--- src/rtl/mm_quantum_arbitrator_pkg.sv ---
// Shared types and helpers for the quantum-limited round-robin arbiter.
// The package holds the FSM state encoding and the index wrap helper.
package mm_pkg;

    typedef enum logic [0:0] {
        MM_IDLE  = 1'b0,
        MM_GRANT = 1'b1
    } mm_state_e;

    // Successor of idx in a ring of n entries.
    function automatic int unsigned mm_wrap_next(input int unsigned idx, input int unsigned n);
        int unsigned nxt;
        nxt = idx + 32'd1;
        if (nxt >= n) begin
            nxt = 32'd0;
        end else begin
            nxt = nxt;
        end
        return nxt;
    endfunction

endpackage

--- src/rtl/mm_quantum_arbitrator_if.sv ---
// Bus bundle between the masters, the arbiter and the single downstream slave.
// The arbiter connects through the arb modport.
interface mm_quantum_arbitrator_if #(
    parameter int AWIDTH  = 8,
    parameter int DWIDTH  = 8,
    parameter int MASTERS = 3
);
    logic [MASTERS-1:0][AWIDTH-1:0] s_addr;
    logic [MASTERS-1:0]             s_wreq;
    logic [MASTERS-1:0][DWIDTH-1:0] s_wdat;
    logic [MASTERS-1:0]             s_rreq;
    logic [MASTERS-1:0][DWIDTH-1:0] s_rdat;
    logic [MASTERS-1:0]             s_busy;

    logic [AWIDTH-1:0]              m_addr;
    logic                           m_wreq;
    logic [DWIDTH-1:0]              m_wdat;
    logic                           m_rreq;
    logic [DWIDTH-1:0]              m_rdat;
    logic                           m_busy;

    modport arb (
        input  s_addr, s_wreq, s_wdat, s_rreq, m_rdat, m_busy,
        output s_rdat, s_busy, m_addr, m_wreq, m_wdat, m_rreq
    );

    modport master (
        output s_addr, s_wreq, s_wdat, s_rreq,
        input  s_rdat, s_busy
    );

    modport slave (
        input  m_addr, m_wreq, m_wdat, m_rreq,
        output m_rdat, m_busy
    );

endinterface

--- src/rtl/mm_quantum_arbitrator_rr_select.sv ---
// Combinational round-robin picker: first set bit of i_req at or after i_start,
// wrapping, reported as one-hot, index and found flag.
module mm_rr_select #(
    parameter int N  = 3,
    parameter int IW = $clog2(N)
) (
    input  logic [N-1:0]  i_req,
    input  logic [IW-1:0] i_start,
    output logic [N-1:0]  o_sel,
    output logic [IW-1:0] o_idx,
    output logic          o_found
);

    logic [IW-1:0] w_pos;
    logic          w_hit;

    // Walk the ring from i_start; only the first hit sets a select bit.
    always_comb begin
        o_sel   = {N{1'b0}};
        o_idx   = {IW{1'b0}};
        o_found = 1'b0;
        w_pos   = {IW{1'b0}};
        w_hit   = 1'b0;
        for (int k = 0; k < N; k++) begin
            w_pos        = IW'((int'(i_start) + k) % N);
            w_hit        = i_req[w_pos] & ~o_found;
            o_sel[w_pos] = w_hit;
            o_idx        = w_hit ? w_pos : o_idx;
            o_found      = o_found | w_hit;
        end
    end

endmodule

--- src/rtl/mm_quantum_arbitrator.sv ---
// Round-robin arbiter granting one master the slave port for at most QUANTUM
// accepted transactions per tenure, with zero-bubble hand-over.
module mm_quantum_arbitrator
    import mm_pkg::*;
#(
    parameter int AWIDTH  = 8,
    parameter int DWIDTH  = 8,
    parameter int MASTERS = 3,
    parameter int QUANTUM = 4
) (
    input  logic                       clk,
    input  logic                       reset,
    mm_quantum_arbitrator_if.arb       bus,
    output logic [$clog2(MASTERS)-1:0] owner,
    output logic                       owner_vld
);

    localparam int IW = $clog2(MASTERS);
    localparam int CW = $clog2(QUANTUM + 1);

    mm_state_e          r_state, w_nxt_state;
    logic [MASTERS-1:0] r_grant, w_nxt_grant;
    logic [IW-1:0]      r_owner, w_nxt_owner;
    logic               r_owner_vld, w_nxt_owner_vld;
    logic [CW-1:0]      r_cnt, w_nxt_cnt;
    logic [IW-1:0]      r_ptr, w_nxt_ptr;

    logic [MASTERS-1:0] w_req;
    logic [MASTERS-1:0] w_grant;
    logic [AWIDTH-1:0]  w_m_addr;
    logic [DWIDTH-1:0]  w_m_wdat;
    logic               w_m_wreq;
    logic               w_m_rreq;
    logic               w_acc;
    logic [CW-1:0]      w_cnt_inc;
    logic               w_owner_req;
    logic               w_release;
    logic [IW-1:0]      w_next_start;

    logic [MASTERS-1:0] w_idle_sel, w_rel_sel;
    logic [IW-1:0]      w_idle_idx, w_rel_idx;
    logic               w_idle_found, w_rel_found;

    assign w_req = bus.s_wreq | bus.s_rreq;

    // Gate the grant with reset so the slave port is quiet from the first reset cycle.
    assign w_grant = reset ? r_grant : {MASTERS{1'b0}};

    // AND-OR multiplex of the granted master onto the slave port.
    always_comb begin
        w_m_addr = {AWIDTH{1'b0}};
        w_m_wdat = {DWIDTH{1'b0}};
        w_m_wreq = 1'b0;
        w_m_rreq = 1'b0;
        for (int i = 0; i < MASTERS; i++) begin
            w_m_addr = w_m_addr | ({AWIDTH{w_grant[i]}} & bus.s_addr[i]);
            w_m_wdat = w_m_wdat | ({DWIDTH{w_grant[i]}} & bus.s_wdat[i]);
            w_m_wreq = w_m_wreq | (w_grant[i] & bus.s_wreq[i]);
            w_m_rreq = w_m_rreq | (w_grant[i] & bus.s_rreq[i]);
        end
    end

    assign bus.m_addr = w_m_addr;
    assign bus.m_wdat = w_m_wdat;
    assign bus.m_wreq = w_m_wreq;
    assign bus.m_rreq = w_m_rreq;
    assign bus.s_busy = ~w_grant | {MASTERS{bus.m_busy}};
    assign bus.s_rdat = {MASTERS{bus.m_rdat}};

    assign owner     = r_owner;
    assign owner_vld = r_owner_vld;

    // A simultaneous write+read counts as a single acceptance.
    assign w_acc        = (w_m_wreq | w_m_rreq) & ~bus.m_busy;
    assign w_cnt_inc    = r_cnt + CW'(w_acc);
    assign w_owner_req  = w_req[r_owner];
    assign w_release    = (r_state == MM_GRANT)
                        & (~w_owner_req | (w_acc & (w_cnt_inc == CW'(QUANTUM))));
    assign w_next_start = IW'(mm_wrap_next(32'(r_owner), 32'(MASTERS)));

    mm_rr_select #(.N(MASTERS), .IW(IW)) u_idle_select (
        .i_req   (w_req),
        .i_start (r_ptr),
        .o_sel   (w_idle_sel),
        .o_idx   (w_idle_idx),
        .o_found (w_idle_found)
    );

    // Starting one past the owner leaves the owner itself as the last candidate.
    mm_rr_select #(.N(MASTERS), .IW(IW)) u_rel_select (
        .i_req   (w_req),
        .i_start (w_next_start),
        .o_sel   (w_rel_sel),
        .o_idx   (w_rel_idx),
        .o_found (w_rel_found)
    );

    // Next-state and next-grant decision.
    always_comb begin
        w_nxt_state     = r_state;
        w_nxt_grant     = r_grant;
        w_nxt_owner     = r_owner;
        w_nxt_owner_vld = r_owner_vld;
        w_nxt_cnt       = r_cnt;
        w_nxt_ptr       = r_ptr;
        case (r_state)
            MM_IDLE: begin
                w_nxt_cnt = {CW{1'b0}};
                if (w_idle_found) begin
                    w_nxt_state     = MM_GRANT;
                    w_nxt_grant     = w_idle_sel;
                    w_nxt_owner     = w_idle_idx;
                    w_nxt_owner_vld = 1'b1;
                end else begin
                    w_nxt_grant     = {MASTERS{1'b0}};
                    w_nxt_owner     = {IW{1'b0}};
                    w_nxt_owner_vld = 1'b0;
                end
            end
            MM_GRANT: begin
                if (w_release) begin
                    w_nxt_ptr = w_next_start;
                    w_nxt_cnt = {CW{1'b0}};
                    if (w_rel_found) begin
                        w_nxt_grant     = w_rel_sel;
                        w_nxt_owner     = w_rel_idx;
                        w_nxt_owner_vld = 1'b1;
                    end else begin
                        w_nxt_state     = MM_IDLE;
                        w_nxt_grant     = {MASTERS{1'b0}};
                        w_nxt_owner     = {IW{1'b0}};
                        w_nxt_owner_vld = 1'b0;
                    end
                end else begin
                    w_nxt_cnt = w_cnt_inc;
                end
            end
            default: begin
                w_nxt_state     = MM_IDLE;
                w_nxt_grant     = {MASTERS{1'b0}};
                w_nxt_owner     = {IW{1'b0}};
                w_nxt_owner_vld = 1'b0;
                w_nxt_cnt       = {CW{1'b0}};
                w_nxt_ptr       = {IW{1'b0}};
            end
        endcase
    end

    // State registers with synchronous active-low reset.
    always_ff @(posedge clk) begin
        if (!reset) begin
            r_state     <= MM_IDLE;
            r_grant     <= {MASTERS{1'b0}};
            r_owner     <= {IW{1'b0}};
            r_owner_vld <= 1'b0;
            r_cnt       <= {CW{1'b0}};
            r_ptr       <= {IW{1'b0}};
        end else begin
            r_state     <= w_nxt_state;
            r_grant     <= w_nxt_grant;
            r_owner     <= w_nxt_owner;
            r_owner_vld <= w_nxt_owner_vld;
            r_cnt       <= w_nxt_cnt;
            r_ptr       <= w_nxt_ptr;
        end
    end

endmodule

--- src/flat_wrapper.sv ---
// flat-port wrapper written by rule: the top's interface ports become plain ports
module mm_quantum_arbitrator_flat import mm_pkg::*;
#(
    parameter int AWIDTH  = 8,
    parameter int DWIDTH  = 8,
    parameter int MASTERS = 3,
    parameter int QUANTUM = 4
)
  (clk, reset, owner, owner_vld, bus_s_addr, bus_s_wreq, bus_s_wdat, bus_s_rreq, bus_m_rdat, bus_m_busy, bus_s_rdat, bus_s_busy, bus_m_addr, bus_m_wreq, bus_m_wdat, bus_m_rreq);
  mm_quantum_arbitrator_if #(.AWIDTH(AWIDTH), .DWIDTH(DWIDTH), .MASTERS(MASTERS)) bus_i ();
  input  logic clk;
  input  logic reset;
  output logic [$clog2(MASTERS)-1:0] owner;
  output logic owner_vld;
  input wire logic [$bits(bus_i.s_addr)-1:0] bus_s_addr;
  input wire logic [$bits(bus_i.s_wreq)-1:0] bus_s_wreq;
  input wire logic [$bits(bus_i.s_wdat)-1:0] bus_s_wdat;
  input wire logic [$bits(bus_i.s_rreq)-1:0] bus_s_rreq;
  input wire logic [$bits(bus_i.m_rdat)-1:0] bus_m_rdat;
  input wire logic [$bits(bus_i.m_busy)-1:0] bus_m_busy;
  output wire logic [$bits(bus_i.s_rdat)-1:0] bus_s_rdat;
  output wire logic [$bits(bus_i.s_busy)-1:0] bus_s_busy;
  output wire logic [$bits(bus_i.m_addr)-1:0] bus_m_addr;
  output wire logic [$bits(bus_i.m_wreq)-1:0] bus_m_wreq;
  output wire logic [$bits(bus_i.m_wdat)-1:0] bus_m_wdat;
  output wire logic [$bits(bus_i.m_rreq)-1:0] bus_m_rreq;
  assign bus_i.s_addr = bus_s_addr;
  assign bus_i.s_wreq = bus_s_wreq;
  assign bus_i.s_wdat = bus_s_wdat;
  assign bus_i.s_rreq = bus_s_rreq;
  assign bus_i.m_rdat = bus_m_rdat;
  assign bus_i.m_busy = bus_m_busy;
  assign bus_s_rdat = bus_i.s_rdat;
  assign bus_s_busy = bus_i.s_busy;
  assign bus_m_addr = bus_i.m_addr;
  assign bus_m_wreq = bus_i.m_wreq;
  assign bus_m_wdat = bus_i.m_wdat;
  assign bus_m_rreq = bus_i.m_rreq;
  mm_quantum_arbitrator #(.AWIDTH(AWIDTH), .DWIDTH(DWIDTH), .MASTERS(MASTERS), .QUANTUM(QUANTUM)) u_core (.clk(clk), .reset(reset), .bus(bus_i), .owner(owner), .owner_vld(owner_vld));
endmodule
--- config.mk ---
export PLATFORM = ihp-sg13g2
export DESIGN_NAME = mm_quantum_arbitrator_flat
export DESIGN_NICKNAME = d
export VERILOG_FILES = /design/src/rtl/mm_quantum_arbitrator_pkg.sv /design/src/rtl/mm_quantum_arbitrator_if.sv /design/src/rtl/mm_quantum_arbitrator_rr_select.sv /design/src/rtl/mm_quantum_arbitrator.sv /design/src/flat_wrapper.sv
export SDC_FILE = /design/constraint.sdc
export NUM_CORES = 1
export LEC_CHECK = 0
export ABC_AREA = 1
export BUFFER_PORTS_ARGS = -buffer_cell sg13g2_buf_4
export CAP_MARGIN = 15
export CORE_UTILIZATION = 38
export CTS_BUF_LIST = sg13g2_buf_16
export DETAILED_ROUTE_END_ITERATION = 8
export GPL_ROUTABILITY_DRIVEN = 0
export PLACE_DENSITY_LB_ADDON = 0.15
export REMOVE_ABC_BUFFERS = 1
export SKIP_CTS_REPAIR_TIMING = 1
export SLEW_MARGIN = 20
export SYNTH_ARGS = -nofsm -noshare
export SYNTH_HDL_FRONTEND = slang
export SYNTH_HIERARCHICAL = 1
export SYNTH_SLANG_ARGS = --single-unit
--- constraint.sdc ---
create_clock -name clk -period 2 [get_ports clk]
set_clock_uncertainty 0.15 [all_clocks]
set_input_delay 0.6 -clock clk [delete_from_list [all_inputs] [get_ports clk]]
set_output_delay 0.6 -clock clk [all_outputs]
set_load 0.01 [all_outputs]
==> run metrics, run 1 <==
worst setup path category in -> out; RSZ-0062 raised after global routing no; H-tree Lvls 1; FP Rows 22; Slew @ Worst Pin 0.2845 ns; Clk network pwr share 15.9%; Slew headroom 88.65%; Final min period 1.924 ns; Starting Density 39.54%; DRT iter0 DRCs 108; leading area contributor after synthesis nand2_1; post-synthesis cell count 289; final slew viol count 0; pin count of the biggest net entering global routing 9; Nets 441; Logic pwr share 58.3%; Synth cell types 23; Switching Share 36.76%; CP Capture Type output port; DR WL/cell 21.22 um; die area 14690 sq um; Synth area leaders nand2_1, dfrbpq_1, nand3_1; Setup violations, final 0; First-pass DRT Iterations 4; Layout Utilization 58.28%; maxcap violations 0; CP Max Fanout 7; CTS Buf Count 3; number of global-route vias before repair 1986; critical path launch point type primary input; top cell type's share of synthesized area 26.46%; Power Density 431.7 nW/um^2; Synth Flop Type dfrbpq_1; Tapcells 0; DPL Wire Length 6889 um; first-pass GRT wire length 12100 um; fmax 0.5198 GHz; post-synthesis sequential area ratio 20.81%; root buf cell buf_16; hold slack 0.1512 ns; Synth Register Bits 12; Clock Latency Late Sink 0.12 ns; sequential share of power 25.8%; Mapped Avg Cell Area 9.775 sq um; clock sinks 12; Hold Fails Final Rpt 0; setup tns final 0 ns; die width 121.2 um; Pint 1137 uW; max incr delay on CP 0.12 ns; Crit path max-delay family buffers and inverters; initial antenna violation count 0; status finished, final reports clean; Final period util 96.18%; FF-to-FF setup slack 0.26 ns; Worst EP arrival 1.17 ns; Hold Path Class reg -> reg; final wirelength 7938 um; count leader, synth nand2_1; clock-pin slew on the worst setup and hold paths 0.02 ns; Die Ht 121.2 um; vias 1913; Sw Pwr 660.7 uW; leak pwr 0.2180 uW; Critical Path RT 1.25 ns; num ports 113; CTS tree done; critical path depth 7; Core Area 7145 sq um; Layout area overhead 47.40%; post-route ant nets 0; Ant. Diodes 0; drt drc 0; Remaining Overflow, GRT 0; I/O Buffers 80; CP cell instances buf_4, nand2_1, inv_1, buf_2, nand2_1, nand3_1, buf_4; Commonest cells post-synth nand2_1, nand3_1, buf_1, inv_1; GRT Overall Usage 7.151%; CP max stage cell buf_2; YS warnings 6; deepest clock path buffer count 2; Synth Cell Area 2825 sq um; max-fanout violation count 0; vias per cell 5.115; worst reg2reg path depth 11; Hold Path Stages 2; Buf/Inv on CP 4; share of post-route cells with drive strength above 1 28.61%; maximum vdd drop 18.66 mV
==> placed cells by master, fill, tap and decap left out <==
cell type	instances
xnor2_1	2
tiehi	12
a22oi_1	7
nand2_2	6
or2_1	3
nor3_2	1
a21oi_1	3
nor2b_1	12
nand3_1	39
dfrbpq_1	12
and2_1	2
buf_8	2
inv_2	1
nand4_1	6
nor2_2	5
nor2_1	12
inv_4	3
inv_1	24
buf_16	3
nand2_1	103
buf_4	81
nor3_1	6
buf_2	5
buf_1	19
nand2b_1	4
o21ai_1	1
==> final cells by class <==
class | instances | area [sq um]
fill | 427 | 2981
inverter | 28 | 170.6
clock buffer | 3 | 136.1
sequential | 12 | 587.9
tie | 12 | 87.09
multi-input combinational | 212 | 1776
timing repair buffer | 107 | 1406
==> worst paths after layout <==
check / from / end
worst max register to register: u_core/owner[0]$_SDFFE_PN0P_ / u_core/owner_vld$_SDFFE_PN0P_
worst min-delay path: u_core/r_cnt[0]$_SDFF_PP0_ / u_core/r_cnt[0]$_SDFF_PP0_
worst max-delay path: reset / bus_m_wdat[7]
worst min register to register: u_core/r_cnt[0]$_SDFF_PP0_ / u_core/r_cnt[0]$_SDFF_PP0_
==> flip-flops by register name, summed over array words and instances, names as in the netlist <==
| name | cells |
|---|---|
| u_core/r_grant | 3 |
| u_core/r_cnt | 3 |
| u_core/owner | 2 |
| u_core/r_state | 1 |
| u_core/r_ptr | 2 |
| u_core/owner_vld | 1 |
==> worst reg2reg max path: stages, from the launching register on <==
cell and delay, ns:
dfrbpq_1 0.19, inv_1 0.06, nor2_1 0.24, xnor2_1 0.22, nand2_2 0.07, nand3_1 0.12, nor2_2 0.11, nand2b_1 0.07
nand2_1 0.04, inv_1 0.09, o21ai_1 0.17, a21oi_1 0.09
==> logic make-up after synthesis <==
family | count (synthesis) | synth area share, %
DFF | 12 | 20.81
and+or+nand+nor | 199 | 57.87
other | 1 | 0.2569
AOI/OAI and AO/OA | 11 | 3.973
xor gates and xnor gates | 2 | 1.028
buffers and inverters | 64 | 16.06
==> metal layers <==
metal   vias to the layer above  wire, um  share of wire (%)  track usage, %
Metal1                     1054         -                  -               -
Metal2                      844      4025                 51           16.38
Metal3                       15      3822                 48           12.62
Metal4                        0        90                1.1               0
Metal5                        -         0                  0               0
==> stage by stage <==
stage                     area, sq um  total power, uW  setup WS, ns  instances
after floorplan                  2620             1105        0.2018        264
after CTS                        4137             1804       0.03937        372
after detailed placement         4001             1505     -0.007030        369
after global placement           4001             1499       0.03682        369
final                            4164             1797       0.07635        374
after global routing             4164             1945       0.01629        374
==> power by group through the flow <==
stage / logic, uW / registers [uW] / clock network, uW
6_report: 1050 / 464 / 285
3_3_place_gp: 1030 / 465 / 0
3_5_place_dp: 1040 / 467 / 0
5_1_grt: 1170 / 472 / 301
4_1_cts: 1050 / 465 / 291
2_1_floorplan: 638 / 467 / 0
Note: power is estimated with default switching activity, not from simulation.
==> run 2: changes to the inputs <==
Settings changed: MAX_ROUTING_LAYER from default to Metal4, RECOVER_POWER from default to 50.
==> run 2 against run 1 <==
Against the previous run: global-route usage grew 2.8 points; largest power group unchanged; final cell count stayed put; largest cell class unchanged; fmax is essentially flat; critical path depth unchanged; routed wire length rose by 0.53%; sequential power hardly changed.
==> run metrics, run 2 (synthesized netlist as in run 1, its figures left out) <==
Core Area 7145 sq um (unchanged); sequential share of power 25.8% (about the same); num ports 113 (unchanged); critical path launch point type primary input (unchanged); Worst Setup SP reset (unchanged); worst reg2reg path depth 11 (unchanged); DR WL/cell 21.34 um (was 21.22 um); status finished, final reports clean (unchanged); dpl cell area 4001 sq um (unchanged); Critical Path End bus_m_wdat[7] (unchanged); most frequent cells in the layout nand2_1, buf_4, nand3_1 (unchanged); CTS tree done (unchanged); CP Capture Type output port (unchanged); final slew viol count 0 (unchanged); vias per cell 5.155 (was 5.115); Slew headroom 88.62% (was 88.65%); root buf cell buf_16 (unchanged); Remaining Overflow, GRT 0 (unchanged); worst reg2reg startpoint u_core/owner[0]$_SDFFE_PN0P_ (unchanged); GRT Overall Usage 9.932% (was 7.151%); hold slack 0.1518 ns (was 0.1512 ns); Worst EP arrival 1.17 ns (about the same); First-pass DRT Iterations 6 (was 4); drt drc 0 (unchanged); number of global-route vias before repair 1997 (was 1986); Pint 1130 uW (was 1137 uW); first-pass GRT wire length 12120 um (was 12100 um); FP Rows 22 (unchanged); pin count of the biggest net entering global routing 9 (unchanged); Hold Path Stages 2 (unchanged); Hold Fails Final Rpt 0 (unchanged); Starting Density 39.54% (unchanged); maxcap violations 0 (unchanged); Sw Pwr 661.7 uW (was 660.7 uW); FF-to-FF setup slack 0.26 ns (about the same); commonest non-fill, non-tap cell in the layout nand2_1 (unchanged); Hold Path Class reg -> reg (unchanged); RSZ-0062 raised after global routing no (unchanged); Final Instance Area 4153 sq um (was 4164 sq um); Critical Path RT 1.25 ns (about the same); Final period util 96.10% (was 96.18%); Die Ht 121.2 um (unchanged); max-fanout violation count 0 (unchanged); deepest clock path buffer count 2 (unchanged); worst setup path category in -> out (unchanged); I/O Buffers 80 (unchanged); DPL Wire Length 6889 um (unchanged); Clk network pwr share 15.9% (about the same); final wirelength 7980 um (was 7938 um); Largest regs u_core/r_cnt (3), u_core/r_grant (3) (unchanged); fmax 0.5203 GHz (was 0.5198 GHz); Power Density 431.4 nW/um^2 (was 431.7 nW/um^2); Final min period 1.922 ns (was 1.924 ns); Logic pwr share 58.2% (was 58.3%); share of post-route cells with drive strength above 1 27.54% (was 28.61%); Nets 441 (unchanged); H-tree Lvls 1 (unchanged); vias 1928 (was 1913); Clock Latency Late Sink 0.12 ns (about the same); clock sinks 12 (unchanged); Layout area overhead 47.01% (was 47.40%); setup tns final 0 ns (unchanged); initial antenna violation count 0 (unchanged); Setup violations, final 0 (unchanged); die area 14690 sq um (unchanged); maximum vdd drop 18.65 mV (was 18.66 mV); Tapcells 0 (unchanged); post-route ant nets 0 (unchanged); Fillers 429 (was 427); leak pwr 0.2175 uW (was 0.2180 uW); Ant. Diodes 0 (unchanged); Layout Utilization 58.13% (was 58.28%); clock-pin slew on the worst setup and hold paths 0.02 ns (about the same); CP Max Fanout 7 (unchanged); die width 121.2 um (unchanged); DRT iter0 DRCs 84 (was 108); Slew @ Worst Pin 0.2852 ns (was 0.2845 ns); CTS Buf Count 3 (unchanged); Crit Reg-Reg Endpoint u_core/owner_vld$_SDFFE_PN0P_ (unchanged); Switching Share 36.94% (was 36.76%)
run 2: cell count changes in the layout (fill, tap and decap cells not counted), sizes merged:
cell	before	now
dlygate4sd2	0	3
buf	110	107
run 2: worst max-delay path, stage by stage:
cell,delay [ns]
buf_4,0.08
nand2_1,0.06
inv_1,0.10
buf_2,0.12
nand2_1,0.05
nand3_1,0.06
buf_4,0.10
run 2: metrics by stage:
stage	power, uW	instances	setup slack, ns
CTS	1804	372	0.03937
global placement	1499	369	0.03682
finish	1792	374	0.07799
floorplan	1105	264	0.2018
detailed placement	1505	369	-0.007030
global route	1936	374	0.01629
run 2: worst min path at each step:
stage	slack, ns	start	end
CTS	0.16	u_core/r_cnt[0]$_SDFF_PP0_	u_core/r_cnt[0]$_SDFF_PP0_
global placement	0.14	u_core/r_cnt[0]$_SDFF_PP0_	u_core/r_cnt[0]$_SDFF_PP0_
floorplan	0.12	u_core/r_cnt[0]$_SDFF_PP0_	u_core/r_cnt[0]$_SDFF_PP0_
global route	0.17	u_core/r_cnt[0]$_SDFF_PP0_	u_core/r_cnt[0]$_SDFF_PP0_
finish	0.15	u_core/owner_vld$_SDFFE_PN0P_	u_core/owner_vld$_SDFFE_PN0P_
detailed placement	0.15	u_core/r_cnt[0]$_SDFF_PP0_	u_core/r_cnt[0]$_SDFF_PP0_
run 2: area by class of cell:
class	count	area, sq um	area share (%)
clock buffer	3	136.1	3.277
inverter	28	166.9	4.019
multi-input combinational	212	1776	42.77
sequential	12	587.9	14.15
tie	12	87.09	2.097
timing repair buffer	107	1399	33.68
run 2: routing by layer:
layer | track usage [%] | vias to the layer above | wire, um
Metal3 | 12.62 | 16 | 3878
Metal4 | 0 | 0 | 65
Metal2 | 16.38 | 856 | 4035
Metal5 | - | - | 0
Metal1 | - | 1056 | -
run 2: power by group through the flow:
stage / combinational [uW] / clock [uW] / sequential (uW)
detailed placement: 1040 / 0 / 467
global placement: 1030 / 0 / 465
floorplan: 638 / 0 / 467
global route: 1170 / 301 / 470
CTS: 1050 / 291 / 465
finish: 1040 / 286 / 462
==> run 3: changes to the inputs <==
Settings changed: SYNTH_HIERARCHICAL 1 to default.
==> run 3 against run 2 <==
Against the previous run: first-iteration DRC count grew 18%; largest cell class unchanged; clock power shrank 2%; highest routed layer unchanged; routed wire length shrank 13%; synthesized cell count shrank 14%; global-route usage shrank 0.14 points; sequential power shrank 24%; critical path type unchanged; total power shrank 25%; area after synthesis shrank 15%.
==> run metrics, run 3 <==
status finished, final reports clean (unchanged); FP Rows 20 (was 22); worst reg2reg path depth 10 (was 11); Clock Latency Late Sink 0.12 ns (about the same); commonest non-fill, non-tap cell in the layout nand2_1 (unchanged); root buf cell buf_16 (unchanged); CP cell instances buf_4, nand2_1, inv_1, buf_1, nand2_1, nand3_1, buf_4 (was buf_4, nand2_1, inv_1, buf_2, nand2_1, nand3_1, buf_4); count leader, synth nand2_1 (unchanged); number of global-route vias before repair 1730 (was 1997); Setup violations, final 0 (unchanged); post-synthesis sequential area ratio 20.38% (was 20.81%); max-fanout violation count 0 (unchanged); final wirelength 6979 um (was 7980 um); DR WL/cell 21.47 um (was 21.34 um); CTS tree done (unchanged); Tapcells 0 (unchanged); Synth cell types 22 (was 23); Biggest register u_core.r_cnt; Nets 392 (was 441); vias 1669 (was 1928); Starting Density 40.15% (was 39.54%); first-pass GRT wire length 10450 um (was 12120 um); clock sinks 10 (was 12); share of post-route cells with drive strength above 1 30.15% (was 27.54%); drt drc 0 (unchanged); Hold Fails Final Rpt 0 (unchanged); Pint 873.9 uW (was 1130 uW); Final min period 1.899 ns (was 1.922 ns); Commonest cells post-synth nand2_1, nand3_1, buf_1, inv_1, nor2_1 (was nand2_1, nand3_1, buf_1, inv_1); CP Capture Type output port (unchanged); maximum vdd drop 4.738 mV (was 18.65 mV); H-tree Lvls 1 (unchanged); CP Max Fanout 5 (was 7); Synth Register Bits 10 (was 12); worst setup path category in -> out (unchanged); Slew @ Worst Pin 0.1993 ns (was 0.2852 ns); GRT Overall Usage 9.797% (was 9.932%); Fillers 364 (was 429); DPL Wire Length 6129 um (was 6889 um); Synth area leaders nand2_1, dfrbpq_1, nand3_1 (unchanged); worst reg2reg startpoint u_core.owner[1]$_SDFFE_PN0P_ (was u_core/owner[0]$_SDFFE_PN0P_); Switching Share 34.77% (was 36.94%); Final period util 94.96% (was 96.10%); Worst EP arrival 1.15 ns (was 1.17 ns); post-route ant nets 0 (unchanged); Power Density 370.7 nW/um^2 (was 431.4 nW/um^2); Ant. Diodes 0 (unchanged); FF-to-FF setup slack 0.38 ns (was 0.26 ns); Die Ht 114.5 um (was 121.2 um); final slew viol count 0 (unchanged); leading area contributor after synthesis nand2_1 (unchanged); CTS Buf Count 3 (unchanged); I/O Buffers 80 (unchanged); Crit Reg-Reg Endpoint u_core.r_cnt[2]$_SDFF_PP0_ (was u_core/owner_vld$_SDFFE_PN0P_); critical path launch point type primary input (unchanged); leak pwr 0.1715 uW (was 0.2175 uW); die width 114.5 um (was 121.2 um); Worst Setup SP reset (unchanged); maxcap violations 0 (unchanged); Hold Path Stages 2 (unchanged); CP max stage cell buf_1 (was buf_2); initial antenna violation count 0 (unchanged); Remaining Overflow, GRT 0 (unchanged); post-placement cell count 322 (was 369); vias per cell 5.135 (was 5.155); Mapped Avg Cell Area 9.655 sq um (was 9.775 sq um); sequential share of power 26.3% (was 25.8%); top cell type's share of synthesized area 27.17% (was 26.46%); Core Area 5988 sq um (was 7145 sq um); post-synthesis cell count 249 (was 289); max FFs per register 3; num ports 113 (unchanged); fmax 0.5265 GHz (was 0.5203 GHz); First-pass DRT Iterations 4 (was 6); Logic pwr share 52.8% (was 58.2%); Synth Cell Area 2404 sq um (was 2825 sq um); Critical Path RT 1.25 ns (about the same); Clk network pwr share 20.9% (was 15.9%); DRT iter0 DRCs 99 (was 84); clock-pin slew on the worst setup and hold paths 0.02 ns (about the same); RSZ-0062 raised after global routing no (unchanged); YS warnings 1 (was 6); Synth Flop Type dfrbpq_1 (unchanged); setup tns final 0 ns (unchanged); deepest clock path buffer count 2 (unchanged); Sw Pwr 465.8 uW (was 661.7 uW); die area 13120 sq um (was 14690 sq um); Largest regs u_core.r_cnt (3), u_core.r_grant (2), u_core.r_ptr (2) (was u_core/r_cnt (3), u_core/r_grant (3)); Slew headroom 92.05% (was 88.62%); pin count of the biggest net entering global routing 9 (unchanged); Layout area overhead 50.34% (was 47.01%); Critical Path End bus_m_addr[4] (was bus_m_wdat[7]); max incr delay on CP 0.13 ns (was 0.12 ns); most frequent cells in the layout nand2_1, buf_4, nand3_1 (unchanged); Finished Layout Cells 325 (was 374); Hold Path Class reg -> reg (unchanged)
[run 3: changes by cell type in the layout (fill, tap and decap cells not counted), moves of 3 or more]
cell     previous run  this run
a21oi_1             3         7
a22oi_1             7         1
buf_1              20        14
nand2_1           103        90
nand3_1            39        35
nor2_1             12        22
nor2b_1            12         1
nor2b_2             0         3
or2_1               3         0
[run 3: layout make-up]
cell class / count / area, sq um / share of cell area, %
Clock buffer: 3 / 136.1 / 3.765
Sequential cell: 10 / 489.9 / 13.55
Inverter: 24 / 141.5 / 3.916
Timing Repair Buffer: 96 / 1276 / 35.29
Tie cell: 10 / 72.58 / 2.008
Multi-Input combinational cell: 182 / 1499 / 41.47
[run 3: critical path, delay by kind of cell]
| family | cells | cell delay [ns] |
|---|---|---|
| buffers and inverters | 4 | 0.37 |
| and+or+nand+nor | 3 | 0.18 |
[run 3: worst min path at each step]
stage | from | end | slack (ns)
global placement | u_core.owner_vld$_SDFFE_PN0P_ | u_core.owner_vld$_SDFFE_PN0P_ | 0.14
detailed placement | u_core.owner_vld$_SDFFE_PN0P_ | u_core.owner_vld$_SDFFE_PN0P_ | 0.15
global route | u_core.r_cnt[2]$_SDFF_PP0_ | u_core.r_cnt[2]$_SDFF_PP0_ | 0.17
finish | u_core.owner_vld$_SDFFE_PN0P_ | u_core.owner_vld$_SDFFE_PN0P_ | 0.15
floorplan | u_core.r_cnt[2]$_SDFF_PP0_ | u_core.r_cnt[2]$_SDFF_PP0_ | 0.13
CTS | u_core.owner_vld$_SDFFE_PN0P_ | u_core.owner_vld$_SDFFE_PN0P_ | 0.15
[run 3: routing by layer]
| metal | up-vias | wire length (um) | track usage, % |
|---|---|---|---|
| Metal5 | - | 0 | - |
| Metal4 | 0 | 28 | 0 |
| Metal3 | 13 | 3584 | 13.10 |
| Metal2 | 749 | 3367 | 15.29 |
| Metal1 | 907 | - | - |
[run 3: power groups by stage]
| stage | registers [uW] | logic [uW] | clock network (uW) |
|---|---|---|---|
| after global placement | 354 | 707 | 0 |
| final | 352 | 707 | 281 |
| after global routing | 356 | 792 | 290 |
| after detailed placement | 354 | 707 | 0 |
| after CTS | 353 | 715 | 285 |
| after floorplan | 357 | 389 | 0 |
[run 3: metrics by stage]
stage / setup WS, ns / hold WS, ns / total power (uW) / utilization, % / cell area, sq um
2_1_floorplan: 0.2728 / 0.1275 / 746.5 / - / 2203
3_3_place_gp: 0.06113 / 0.1395 / 1061 / 58.30 / 3491
3_5_place_dp: 0.05367 / 0.1470 / 1062 / 58.30 / 3491
4_1_cts: 0.05137 / 0.1530 / 1353 / 60.58 / 3627
5_1_grt: 0.04234 / 0.1740 / 1438 / 60.36 / 3614
6_report: 0.1008 / 0.1469 / 1340 / 60.36 / 3614
[run 3: cells by family after synthesis]
kind of cell    after synthesis  share of synthesized area, %
compound gates                9                         3.470
xor+xnor                      1                        0.6038
buf+inv                      56                         16.98
flops                        10                         20.38
other cells                   1                        0.3019
simple gates                172                         58.27
